### config.mk
export PLATFORM = asap7
export DESIGN_NAME = rmc_req_arbiter
export DESIGN_NICKNAME = d
export VERILOG_FILES = /design/src/rtl/rmc_req_arbiter.sv
export SDC_FILE = /design/constraint.sdc
export NUM_CORES = 1
export LEC_CHECK = 0
export ABC_CLOCK_PERIOD_IN_PS = 750
export BUFFER_PORTS_ARGS = -buffer_cell BUFx2_ASAP7_75t_R
export CORE_MARGIN = 1
export CORE_UTILIZATION = 54
export CORNER = BC
export CTS_CLUSTER_SIZE = 40
export DETAILED_ROUTE_END_ITERATION = 10
export GPL_TIMING_DRIVEN = 0
export PLACE_DENSITY = 0.86
export SETUP_SLACK_MARGIN = 15.0
export SYNTH_ARGS = -nofsm -noshare
export SYNTH_HDL_FRONTEND = slang
export SYNTH_SLANG_ARGS = --single-unit
### constraint.sdc
# times in ps, capacitances in fF
create_clock -name clk -period 750 [get_ports clk]
set_clock_uncertainty 15 [all_clocks]
set_input_delay 150 -clock clk [delete_from_list [all_inputs] [get_ports clk]]
set_output_delay 150 -clock clk [all_outputs]
set_load 2 [all_outputs]
### src/rtl/rmc_req_arbiter.sv
// Shares the RMC request FIFO among NUM_REQ requesters and routes read-return words back to their issuers.
// Build option: define RMC_ARB_FIXED_PRIO_EN for fixed lowest-index priority instead of round-robin.
module rmc_req_arbiter #(
    parameter int unsigned NUM_REQ   = 4,
    parameter int unsigned DATA_W    = 32,
    parameter int unsigned MAX_WORDS = 8,
    parameter int unsigned LEN_W     = 4,
    parameter int unsigned TAG_DEPTH = 4
) (
    input  logic                      clk,
    input  logic                      rst,
    input  logic [NUM_REQ-1:0]        req_valid,
    output logic [NUM_REQ-1:0]        req_ready,
    input  logic [NUM_REQ-1:0]        req_type,
    input  logic [NUM_REQ*DATA_W-1:0] req_addr,
    input  logic [NUM_REQ*LEN_W-1:0]  req_len,
    input  logic [NUM_REQ*DATA_W-1:0] wdata,
    input  logic [NUM_REQ-1:0]        wdata_valid,
    output logic [NUM_REQ-1:0]        wdata_ready,
    output logic [DATA_W-1:0]         req_fifo_data_in,
    output logic                      req_fifo_enq,
    input  logic                      req_fifo_wrfull,
    input  logic [DATA_W-1:0]         read_fifo_data_out,
    input  logic                      read_fifo_rdempty,
    output logic                      read_fifo_deq,
    output logic [DATA_W-1:0]         rd_data,
    output logic [NUM_REQ-1:0]        rd_valid
);

    localparam int unsigned ID_W  = (NUM_REQ > 1) ? $clog2(NUM_REQ) : 1;
    localparam int unsigned PTR_W = (TAG_DEPTH > 1) ? $clog2(TAG_DEPTH) : 1;
    localparam int unsigned CNT_W = PTR_W + 1;

    typedef enum logic [1:0] {S_IDLE, S_HDR0, S_HDR1, S_WDATA} state_t;

    state_t              state_q, state_d;
    logic [ID_W-1:0]     gnt_q, gnt_d;
    logic                type_q, type_d;
    logic [DATA_W-1:0]   addr_q, addr_d;
    logic [LEN_W-1:0]    len_q, len_d;
    logic [LEN_W-1:0]    wcnt_q, wcnt_d;

    logic [ID_W-1:0]     tag_id_q  [TAG_DEPTH];
    logic [ID_W-1:0]     tag_id_d  [TAG_DEPTH];
    logic [LEN_W-1:0]    tag_len_q [TAG_DEPTH];
    logic [LEN_W-1:0]    tag_len_d [TAG_DEPTH];
    logic [PTR_W-1:0]    tag_wr_q, tag_wr_d;
    logic [PTR_W-1:0]    tag_rd_q, tag_rd_d;
    logic [CNT_W-1:0]    tag_cnt_q, tag_cnt_d;
    logic [LEN_W-1:0]    ret_cnt_q, ret_cnt_d;

    logic                tag_full, tag_empty, tag_push, tag_pop;
    logic [LEN_W-1:0]    ret_eff;
    logic [NUM_REQ-1:0]  elig;
    logic                gnt_found;
    logic [ID_W-1:0]     gnt_idx;
    logic [LEN_W-1:0]    in_len, in_len_clamped;
    logic                deq;

    assign tag_full  = (tag_cnt_q == CNT_W'(TAG_DEPTH));
    assign tag_empty = (tag_cnt_q == '0);
    assign elig      = req_valid & (req_type | {NUM_REQ{~tag_full}});

`ifdef RMC_ARB_FIXED_PRIO_EN
    // Lowest eligible index wins
    always_comb begin
        logic [ID_W-1:0] idx;
        gnt_found = 1'b0;
        gnt_idx   = '0;
        idx       = '0;
        for (int k = int'(NUM_REQ) - 1; k >= 0; k--) begin
            idx = ID_W'(k);
            if (elig[idx]) begin
                gnt_found = 1'b1;
                gnt_idx   = idx;
            end
        end
    end
`else
    logic [ID_W-1:0] rr_q, rr_d;

    // First eligible index after rr_q; scan farthest first so the nearest overrides
    always_comb begin
        logic [ID_W-1:0] idx;
        gnt_found = 1'b0;
        gnt_idx   = '0;
        idx       = '0;
        for (int unsigned k = 0; k < NUM_REQ; k++) begin
            idx = ID_W'((32'(rr_q) + NUM_REQ - k) % NUM_REQ);
            if (elig[idx]) begin
                gnt_found = 1'b1;
                gnt_idx   = idx;
            end
        end
    end

    always_comb begin
        rr_d = rr_q;
        if (!rst && state_q == S_IDLE && gnt_found) begin
            rr_d = gnt_idx;
        end
    end

    always_ff @(posedge clk) begin
        if (rst) begin
            rr_q <= ID_W'(NUM_REQ - 1);
        end else begin
            rr_q <= rr_d;
        end
    end
`endif

    assign in_len         = req_len[gnt_idx*LEN_W +: LEN_W];
    assign in_len_clamped = (32'(in_len) > MAX_WORDS) ? LEN_W'(MAX_WORDS) : in_len;

    // Request serializer: grant, two header words, then write data
    always_comb begin
        state_d          = state_q;
        gnt_d            = gnt_q;
        type_d           = type_q;
        addr_d           = addr_q;
        len_d            = len_q;
        wcnt_d           = wcnt_q;
        req_ready        = '0;
        wdata_ready      = '0;
        req_fifo_enq     = 1'b0;
        req_fifo_data_in = '0;
        tag_push         = 1'b0;

        case (state_q)
            S_IDLE: begin
                if (gnt_found) begin
                    req_ready[gnt_idx] = 1'b1;
                    gnt_d  = gnt_idx;
                    type_d = req_type[gnt_idx];
                    addr_d = req_addr[gnt_idx*DATA_W +: DATA_W];
                    len_d  = in_len_clamped;
                    if (in_len != '0) begin
                        state_d = S_HDR0;
                    end
                end
            end
            S_HDR0: begin
                req_fifo_enq            = !req_fifo_wrfull;
                req_fifo_data_in[0]     = type_q;
                req_fifo_data_in[LEN_W:1] = len_q;
                if (req_fifo_enq) begin
                    state_d = S_HDR1;
                end
            end
            S_HDR1: begin
                req_fifo_enq     = !req_fifo_wrfull;
                req_fifo_data_in = addr_q;
                if (req_fifo_enq) begin
                    if (type_q) begin
                        state_d = S_WDATA;
                        wcnt_d  = len_q;
                    end else begin
                        tag_push = 1'b1;
                        state_d  = S_IDLE;
                    end
                end
            end
            S_WDATA: begin
                req_fifo_enq         = wdata_valid[gnt_q] & !req_fifo_wrfull;
                wdata_ready[gnt_q]   = req_fifo_enq;
                req_fifo_data_in     = wdata[gnt_q*DATA_W +: DATA_W];
                if (req_fifo_enq) begin
                    wcnt_d = wcnt_q - LEN_W'(1);
                    if (wcnt_q == LEN_W'(1)) begin
                        state_d = S_IDLE;
                    end
                end
            end
            default: state_d = S_IDLE;
        endcase

        if (rst) begin
            req_ready        = '0;
            wdata_ready      = '0;
            req_fifo_enq     = 1'b0;
            req_fifo_data_in = '0;
            tag_push         = 1'b0;
        end
    end

    // Read return: head tag steers dequeued words to their requester
    assign deq     = !rst && !read_fifo_rdempty && !tag_empty;
    assign ret_eff = (ret_cnt_q == '0) ? tag_len_q[tag_rd_q] : ret_cnt_q;
    assign tag_pop = deq && (ret_eff == LEN_W'(1));

    always_comb begin
        read_fifo_deq = deq;
        rd_data       = deq ? read_fifo_data_out : '0;
        rd_valid      = '0;
        if (deq) begin
            rd_valid[tag_id_q[tag_rd_q]] = 1'b1;
        end
    end

    always_comb begin
        tag_id_d  = tag_id_q;
        tag_len_d = tag_len_q;
        tag_wr_d  = tag_wr_q;
        tag_rd_d  = tag_rd_q;
        tag_cnt_d = tag_cnt_q;
        ret_cnt_d = deq ? (ret_eff - LEN_W'(1)) : ret_cnt_q;
        if (tag_push) begin
            tag_id_d[tag_wr_q]  = gnt_q;
            tag_len_d[tag_wr_q] = len_q;
            tag_wr_d = (tag_wr_q == PTR_W'(TAG_DEPTH - 1)) ? '0 : tag_wr_q + PTR_W'(1);
        end
        if (tag_pop) begin
            tag_rd_d = (tag_rd_q == PTR_W'(TAG_DEPTH - 1)) ? '0 : tag_rd_q + PTR_W'(1);
        end
        case ({tag_push, tag_pop})
            2'b10:   tag_cnt_d = tag_cnt_q + CNT_W'(1);
            2'b01:   tag_cnt_d = tag_cnt_q - CNT_W'(1);
            default: tag_cnt_d = tag_cnt_q;
        endcase
    end

    always_ff @(posedge clk) begin
        if (rst) begin
            state_q   <= S_IDLE;
            gnt_q     <= '0;
            type_q    <= 1'b0;
            addr_q    <= '0;
            len_q     <= '0;
            wcnt_q    <= '0;
            tag_wr_q  <= '0;
            tag_rd_q  <= '0;
            tag_cnt_q <= '0;
            ret_cnt_q <= '0;
            for (int i = 0; i < int'(TAG_DEPTH); i++) begin
                tag_id_q[i]  <= '0;
                tag_len_q[i] <= '0;
            end
        end else begin
            state_q   <= state_d;
            gnt_q     <= gnt_d;
            type_q    <= type_d;
            addr_q    <= addr_d;
            len_q     <= len_d;
            wcnt_q    <= wcnt_d;
            tag_wr_q  <= tag_wr_d;
            tag_rd_q  <= tag_rd_d;
            tag_cnt_q <= tag_cnt_d;
            ret_cnt_q <= ret_cnt_d;
            tag_id_q  <= tag_id_d;
            tag_len_q <= tag_len_d;
        end
    end

endmodule

# Word-level counts from Yosys, hierarchy flattened
# Cells that the tools add are included.
dict set report classes {
  add_sub_neg 10
  n_shift 3
  muxes 71
  bitwise_logic 7
  order_cmp 14
  n_eq_ne 17
  reduce_logical 23
}
# cell n
set op_table {}
lappend op_table {{$shiftx 128x8->32} 2}
lappend op_table {{$mux 32} 2}
lappend op_table {{$mux 4} 14}
lappend op_table {{$pmux 27 s2} 1}
lappend op_table {{$mux 2} 16}
lappend op_table {{$lt 2x3->1 const B} 7}
lappend op_table {{$mux 1} 18}
lappend op_table {{$bwmux 16} 1}
lappend op_table {{$shiftx 16x5->4} 1}
lappend op_table {{$pmux 5 s3} 1}
lappend op_table {{$bmux 1 s2} 6}
lappend op_table {{$ne 2x2->1 const B} 6}
lappend op_table {{$eq 2x2->1 const B} 5}
lappend op_table {{$logic_and 1x1->1} 9}
lappend op_table {{$and 4x4->4} 2}
lappend op_table {{$bmux 4 s2} 1}
lappend op_table {{$bwmux 8} 1}
lappend op_table {{$demux 4 s2} 1}
lappend op_table {{$eq 4x1->1 const B} 2}
lappend op_table {{$pmux 2 s4} 1}
lappend op_table {{$pmux 4 s2} 1}
lappend op_table {{$sub 4x1->4 const B} 2}
lappend op_table {{$add 2x1->2 const B} 3}
lappend op_table {{$demux 1 s2} 3}
lappend op_table {{other kinds (29)} 39}
dict set report word_totals {
  reg_bits 82
  elab_cells 164
  inputBits 320
  out_inout_bits 78
}

# Depth between registers and ports, before layout
# Gate-level depths: netlist (run 1).
dict set report logic_depth {
  depth_word 17
  ltp_mapped 11
}

# Worst setup path after synthesis (run 1)
# OpenSTA, ideal clock, no wires.
dict set report synth_timing {
  kind {in2out}
  startpoint {input req_type[3]}
  endpoint {output req_ready[0]}
  path_slack_ps 252.3
  t_arrival_ps 332.7
  path_stages 9
  n_path_buf 3
  path_cell_list {OR2x2 > OR2x2 > AO32x1 > AO221x1 > BUFx2 > BUFx3 > BUFx2 > OR4x1 > INVx1}
}
dict set report synth_via {
  elab_chain_cells 15
  elab_cells_between_ends 26
  cone_classes {order compare (2); mux (21); bitwise (2); reduce/logical (1)}
}
# element line
set synth_rtl {}
lappend synth_rtl {{from (decl)} 14} ;# input logic [NUM_REQ-1:0] req_type,
lappend synth_rtl {{$or 4x4->4 (*)} 62} ;# assign elig = req_valid & (req_type | {NUM_REQ{~tag_full}});
lappend synth_rtl {{$and 4x4->4 (*)} 62}
lappend synth_rtl {{$bmux 1 s2} 90} ;# if (elig[idx]) begin
lappend synth_rtl {{$mux 1 (not written as such)} 90}
lappend synth_rtl {{$mux 2 (4 in a row)} 90}
lappend synth_rtl {{$lt 2x3->1 (not written as such) or $ge 2x1->1 (tied branches)} 133} ;# req_ready[gnt_idx] = 1'b1;
lappend synth_rtl {{$logic_and 1x1->1 (not written as such)} 133}
lappend synth_rtl {{$mux 1 (not written as such)} 133}
lappend synth_rtl {{$demux 1 s2} 133}
lappend synth_rtl {{$mux 4 (*)} 132} ;# if (gnt_found) begin
lappend synth_rtl {{$mux 4 (*)} 130} ;# case (state_q)
lappend synth_rtl {{$mux 4 (*)} 178} ;# if (rst) begin
lappend synth_rtl {{to (decl)} 13} ;# output logic [NUM_REQ-1:0] req_ready,
# Every way passes the cells marked *; elsewhere a longest branch is shown, timed or not. The select of a mux whose other input is x is not followed.

# Final worst setup path (run 1)
dict set report layout_timing {
  startpoint {input req_type[1]}
  endpoint {output req_ready[0]}
}
# The elaborated chain is that of the path after synthesis.

==> flow_summary.json, run 1 <==
{
  "status": "complete, no violations",
  "cp_common_cell": "BUFx2",
  "gr-total-overflow": 0,
  "finalCriticalPeriod_ps": 542,
  "placed_cell_area_um2": 143,
  "maxCapViolCount": 0,
  "setup-violations-final": 0,
  "htreeDepth": 3,
  "min-delay-start": "wcnt_q[0]",
  "rsz0062_at_grt": "false",
  "clock_path_buffers": 2,
  "worstPathMaxFanout": 10,
  "total_power_mw": 0.710,
  "postCtsResizedCells": 0,
  "area_growth_pct": 30.9,
  "first_pass_iters": 4,
  "clock_latency_ps": 49,
  "seqPwrFrac_pct": 30.7,
  "ctsHoldBuffers": 0,
  "p_clk_share_pct": 19.8,
  "drive_gt1_share_pct": 61.1,
  "synth_largest_area_cell": "DFFHQNx1",
  "final_area_um2": 145,
  "ant_nets": 0,
  "clock.fmax_ghz": 1.85,
  "via_count": 11100,
  "cp-start-kind": "input pin",
  "placedCellCount": 1531,
  "power_density_nw_per_um2": 4880,
  "synth_adder_area_share_pct": 0,
  "combinationalPowerShare_pct": 49.4,
  "routed_wirelength_mm": 3.47,
  "worstSetupStartpoint": "req_type[1]",
  "ys_seq_elements": 82,
  "min_period_over_period_pct": 72.2,
  "critPathBufInv": 6,
  "cp.required_ps": 585,
  "switching_share_pct": 34.5,
  "postCtsSetupRepairBufs": 0,
  "syn-cell-area_um2": 111,
  "cts.sink_count": 82,
  "dp.final_hpwl_mm": 2.93,
  "critPathKind": "in2out",
  "cts_buffers": 9,
  "rows": 52,
  "dieWidth_um": 16.3,
  "worst_path_max_delay_cell": "OR4x1",
  "post-route-util_pct": 72.4,
  "critPathArrivalTime_ps": 377,
  "syn-mean-instance-area_um2": 0.108,
  "cts_tree": "done",
  "synth_compound_area_share_pct": 32.8,
  "critPathTopFamily": "buffers and inverters",
  "worstMarginPinSlew_ps": 89.6,
  "syn-num-nets": 1351,
  "maxSlewViolCount": 0,
  "synthCells": 1031,
  "synth_top_cell_area_share_pct": 21.5,
  "via_per_inst": 7.15,
  "synth.distinct_cells": 32,
  "initial_utilization_pct": 55.3,
  "grt_pass1_vias": 10300,
  "cp-end-kind": "output port",
  "grt_start_max_net_pins": 15,
  "r2r-start": "tag_cnt_q[1]",
  "ys_seq_area_share_pct": 21.5,
  "synthSimpleGateAreaFrac_pct": 34.8,
  "slowest_delay_ps": 30,
  "hold_class": "reg2reg",
  "fin_cells": 1547,
  "grt_pass1_wl_mm": 5.19,
  "clk_pin_slew_ps": 20,
  "setup_tns_ps": 0,
  "worstPathCellList": "BUFx2, OR2x2, OA21x2, AO32x1, AO221x1, BUFx2, BUFx3, BUFx2, OR4x1, INVx1, BUFx2",
  "slew_headroom_pct": 72.0,
  "numPortBuffers": 396,
  "synth_area_leaders": "DFFHQNx1, OA211x2, AND2x2",
  "antenna_cells": 0,
  "yosys_warnings": 1,
  "ir_drop_mv": 1.42,
  "route.detailed.drc": 0,
  "synth_xor_area_share_pct": 1.30,
  "fp.dieArea_um2": 267,
  "ios": 398,
  "gp_congestion": 0.596,
  "num-nets-final": 1758,
  "switchingPower_mw": 0.245,
  "core_area_um2": 201,
  "hold_viol_final": 0,
  "wl_per_cell_um": 2.24,
  "grt_usage_pct": 15.2,
  "root_buffer": "BUFx4",
  "synth_comb_area_leader": "simple AND/OR/NAND/NOR gates",
  "die_h_um": 16.3,
  "internal_power_mw": 0.465,
  "leakage_nw": 99.5,
  "drt-initial-drc-count": 261
}
-- flip-flops by register name (all words and copies together) (netlist names), 3 cells and up --
signal     count
ret_cnt_q      4
tag_cnt_q      3
tag_id_q       8
addr_q        32
wcnt_q         4
tag_len_q     16
len_q          4
-- path summary, 6_finish.rpt --
check / endpoint / slack [ps] / depth (start not counted)
worst max register to register: len_q[0] / 437 / 9
worst min-delay path: wcnt_q[0] / 35 / 1
worst max-delay path: req_ready[0] / 208 / 11
worst min register to register: wcnt_q[0] / 35 / 1
-- Yosys cell counts, drive strengths merged --
cell type,n
AO221,1
OA211,138
NOR2,18
XNOR2,8
AO32,2
NAND3,1
OA21,64
OR5,1
AND3,9
AND4,9
OR3,82
XOR2,1
NOR3,1
OR2,18
AOI21,3
AO21,52
DFFHQN,82
AOI211,8
AOI221,1
AO211,8
OAI21,35
BUF,84
OAI22,4
AND5,2
AO22,1
OR4,9
INV,102
AO31,1
AND2,147
NAND2,139
-- cell families (layout without fill, tap and decap cells) --
family | count (synthesis) | count (layout)
AND/OR/NAND/NOR | 436 | 436
buffers and inverters | 186 | 598
flip-flops | 82 | 82
XOR/XNOR | 9 | 9
AO/OA/AOI/OAI | 318 | 318
-- per-stage QoR --
stage / setup WS, ps / hold WS, ps
after global placement: 210 / 34.6
after detailed placement: 210 / 34.8
final: 208 / 35.4
after global routing: 200 / 36.9
after floorplan: 252 / 31.9
after CTS: 209 / 35.1
-- cell usage in the layout, fill, tap and decap left out, drive strengths merged --
master and n:
AND2 147, AND3 9, AND4 9, AND5 2, AO21 52, AO211 8
AO22 1, AO221 1, AO31 1, AO32 2, AOI21 3, AOI211 8
AOI221 1, BUF 493, DFFHQN 82, INV 105, NAND2 139, NAND3 1
NOR2 18, NOR3 1, OA21 64, OA211 138, OAI21 35, OAI22 4
OR2 18, OR3 82, OR4 9, OR5 1, XNOR2 8, XOR2 1
-- power by group through the flow --
stage | Sequential [mW] | Clock (mW) | Combinational, mW
2_1_floorplan | 0.219 | 0 | 0.274
3_3_place_gp | 0.224 | 0 | 0.347
3_5_place_dp | 0.224 | 0 | 0.349
4_1_cts | 0.217 | 0.140 | 0.350
5_1_grt | 0.218 | 0.146 | 0.364
6_report | 0.218 | 0.141 | 0.351
-- cell type report --
cell class / count / area, µm²
fill: 1144 / 55.5
multi-input combinational: 763 / 76.5
sequential: 82 / 23.9
buffer: 84 / 6.21
tap: 104 / 3.03
clock buffer: 13 / 2.14
timing repair buffer: 396 / 28.9
clock inverter: 3 / 0.262
inverter: 102 / 4.46
-- routing by layer --
layer	share of wire, %	wire length, µm	GRT usage (%)
M4	18	630	7.01
M2	32	1130	33.0
M3	43	1490	28.8
M6	0	0	0
M5	6.4	223	5.84
M7	0	0	0
Power figures use the tool's default switching activity.
==> run 2, diff against run 1 <==
Settings changed: ABC_AREA set to 1, ABC_CLOCK_PERIOD_IN_PS 750 to 523, CORE_UTILIZATION 54 to 49, PLACE_DENSITY 0.86 to 0.8.
Clock period 750 ps to 523 ps, I/O delays scaled along.
==> flow_summary.json, run 2 <==
{
  "gr-total-overflow": 0,
  "final_common_cell": "BUFx2",
  "total_power_mw": 2.35,
  "routed_wirelength_mm": 3.56,
  "grt_usage_pct": 15.0,
  "worstPathCellList": "NAND2x2, NOR2x2, AOI21x1, NOR2x1, NOR2x2, NOR2x2, INVx2, OAI21x1, NOR2x2, NOR2x2, BUFx2, NOR2x1, AND3x1, BUFx2",
  "min_path_cells": 1,
  "cp-end-kind": "output port",
  "clock_latency_ps": 50,
  "final_cell_mix": "BUFx2, OA21x2, INVx1",
  "ys_seq_area_share_pct": 22.5,
  "synth.top_cells.by_count": "OA21x2, INVx1, DFFHQNx1",
  "wirelength_m2_mm": 1.14,
  "hold_class": "reg2reg",
  "synth_top_cell_area_share_pct": 22.5,
  "power_density_nw_per_um2": 16800,
  "synthCells": 949,
  "groute.layer.m4.usage_pct": 7.86,
  "largest_reg_flops": 32,
  "critPathArrivalTime_ps": 373,
  "use_m2_pct": 31.3,
  "yosys_warnings": 1,
  "wl_per_cell_um": 2.42,
  "cts_tree": "done",
  "status": "complete, no violations",
  "critPathKind": "reg2out",
  "grt_busiest_layer": "M2",
  "drt-initial-drc-count": 249,
  "area_growth_pct": 32.1,
  "synth_ff_type": "DFFHQNx1",
  "cp.required_ps": 403,
  "gp_congestion": 0.624,
  "pre_cts_slack_ps": 46.6,
  "drive_gt1_share_pct": 54.6,
  "worst_path_max_delay_cell": "DFFHQNx2",
  "dieWidth_um": 16.7,
  "via_per_inst": 7.43,
  "die_h_um": 16.7,
  "synth-async-reset-ratio_pct": 0,
  "cp_common_cell": "NOR2x2",
  "placedCellCount": 1453,
  "wl_m4_um": 600,
  "ios": 398,
  "root_buffer": "BUFx4",
  "critPathBufInv": 3,
  "ir_drop_mv": 5.22,
  "reg2reg_slack_ps": 171,
  "grt_pass1_vias": 10100,
  "hold_viol_final": 0,
  "fin_hold_ws_ps": 21.4,
  "setup_ws_ps": 30.2,
  "worstSetupPathDepth": 14,
  "route.detailed.drc": 0,
  "num-nets-final": 1679,
  "m3_usage_pct": 27.5,
  "rows": 54,
  "critPathTopFamily": "simple AND/OR/NAND/NOR gates",
  "core_area_um2": 214,
  "syn-cell-area_um2": 106,
  "maxCapViolCount": 0,
  "numPortBuffers": 396,
  "synth.distinct_cells": 32,
  "dr_wl_m3_mm": 1.54,
  "leakage_nw": 86.7,
  "slew_headroom_pct": 77.4,
  "worstPathMaxFanout": 10,
  "fp.dieArea_um2": 280,
  "syn-num-nets": 1269,
  "fin_cells": 1470,
  "ctsHoldBuffers": 0,
  "rsz0062_at_grt": "false",
  "syn-mean-instance-area_um2": 0.112,
  "first_pass_iters": 4,
  "cts_buffers": 9,
  "worstMarginPinSlew_ps": 72.5,
  "ys_seq_elements": 82,
  "synth_most_common_cell": "OA21x2",
  "cts.sink_count": 82,
  "cp-start-kind": "register",
  "clk_pin_slew_ps": 19,
  "maxSlewViolCount": 0,
  "grt_start_max_net_pins": 13,
  "setup_tns_ps": 0,
  "slowest_delay_ps": 54,
  "grt_pass1_wl_mm": 5.30,
  "ant_nets": 0,
  "reg2reg_depth": 16,
  "post-route-util_pct": 65.5,
  "initial_utilization_pct": 49.6,
  "synth_area_leaders": "DFFHQNx1, OA21x2, AOI21x1",
  "finalCriticalPeriod_ps": 493,
  "placed_cell_area_um2": 138,
  "antenna_cells": 0,
  "via_count": 10900,
  "final_area_um2": 140,
  "clock_path_buffers": 2,
  "reg.largest.list": "addr_q (32), tag_len_q (16), tag_id_q (8)",
  "clock.fmax_ghz": 2.03,
  "min_period_over_period_pct": 94.2,
  "dp.final_hpwl_mm": 3.01,
  "setup-violations-final": 0,
  "largest_register": "addr_q",
  "htreeDepth": 3,
  "synth_largest_area_cell": "DFFHQNx1"
}
run 2: final cells by class:
cell class / instances / area, µm²
plain buffers: 82 / 6.53
fillers: 1279 / 73.8
clock buffers: 13 / 1.74
clock inverters: 1 / 0.0729
flip-flops and latches: 82 / 23.9
multi-input cells: 677 / 71.0
well taps: 108 / 3.15
inverters: 108 / 4.81
repair buffers: 399 / 29.1
run 2: report_power, final:
part | switching [mW] | internal, mW | leakage (nW) | total [mW]
Combinational | 0.952 | 0.863 | 71.8 | 1.82
Clock | 0.0810 | 0.0851 | 1.51 | 0.166
Sequential | 0.0344 | 0.339 | 13.4 | 0.373
Total | 1.07 | 1.29 | 86.7 | 2.35
run 2: layer usage:
metal	share of wire, %	vias to the layer above
M7	0.056	-
M6	0	2
M5	7.9	2
M4	17	275
M3	43	1067
M2	32	5418
M1	-	4163
run 2: kinds of logic (layout without fill, tap and decap cells):
| logic type | count (synthesis) | in the layout | share of synthesized area [%] |
|---|---|---|---|
| xor+xnor | 5 | 5 | 0.755 |
| compound gates | 464 | 464 | 48.1 |
| flops | 82 | 82 | 22.5 |
| buf+inv | 190 | 603 | 10.7 |
| simple gates | 208 | 208 | 18.0 |
run 2: path summary, 6_finish.rpt:
check | startpoint | to
worst max register to register | tag_cnt_q[0] | addr_q[5]
worst min-delay path | tag_len_q[2] | tag_len_q[2]
worst max-delay path | tag_cnt_q[0] | req_ready[1]
worst min register to register | tag_len_q[2] | tag_len_q[2]
run 2: repair_timing:
action | CTS | global route
setup endpoints to repair | 0 | 2
setup buffers | 0 | 3
resized for setup | 0 | 2
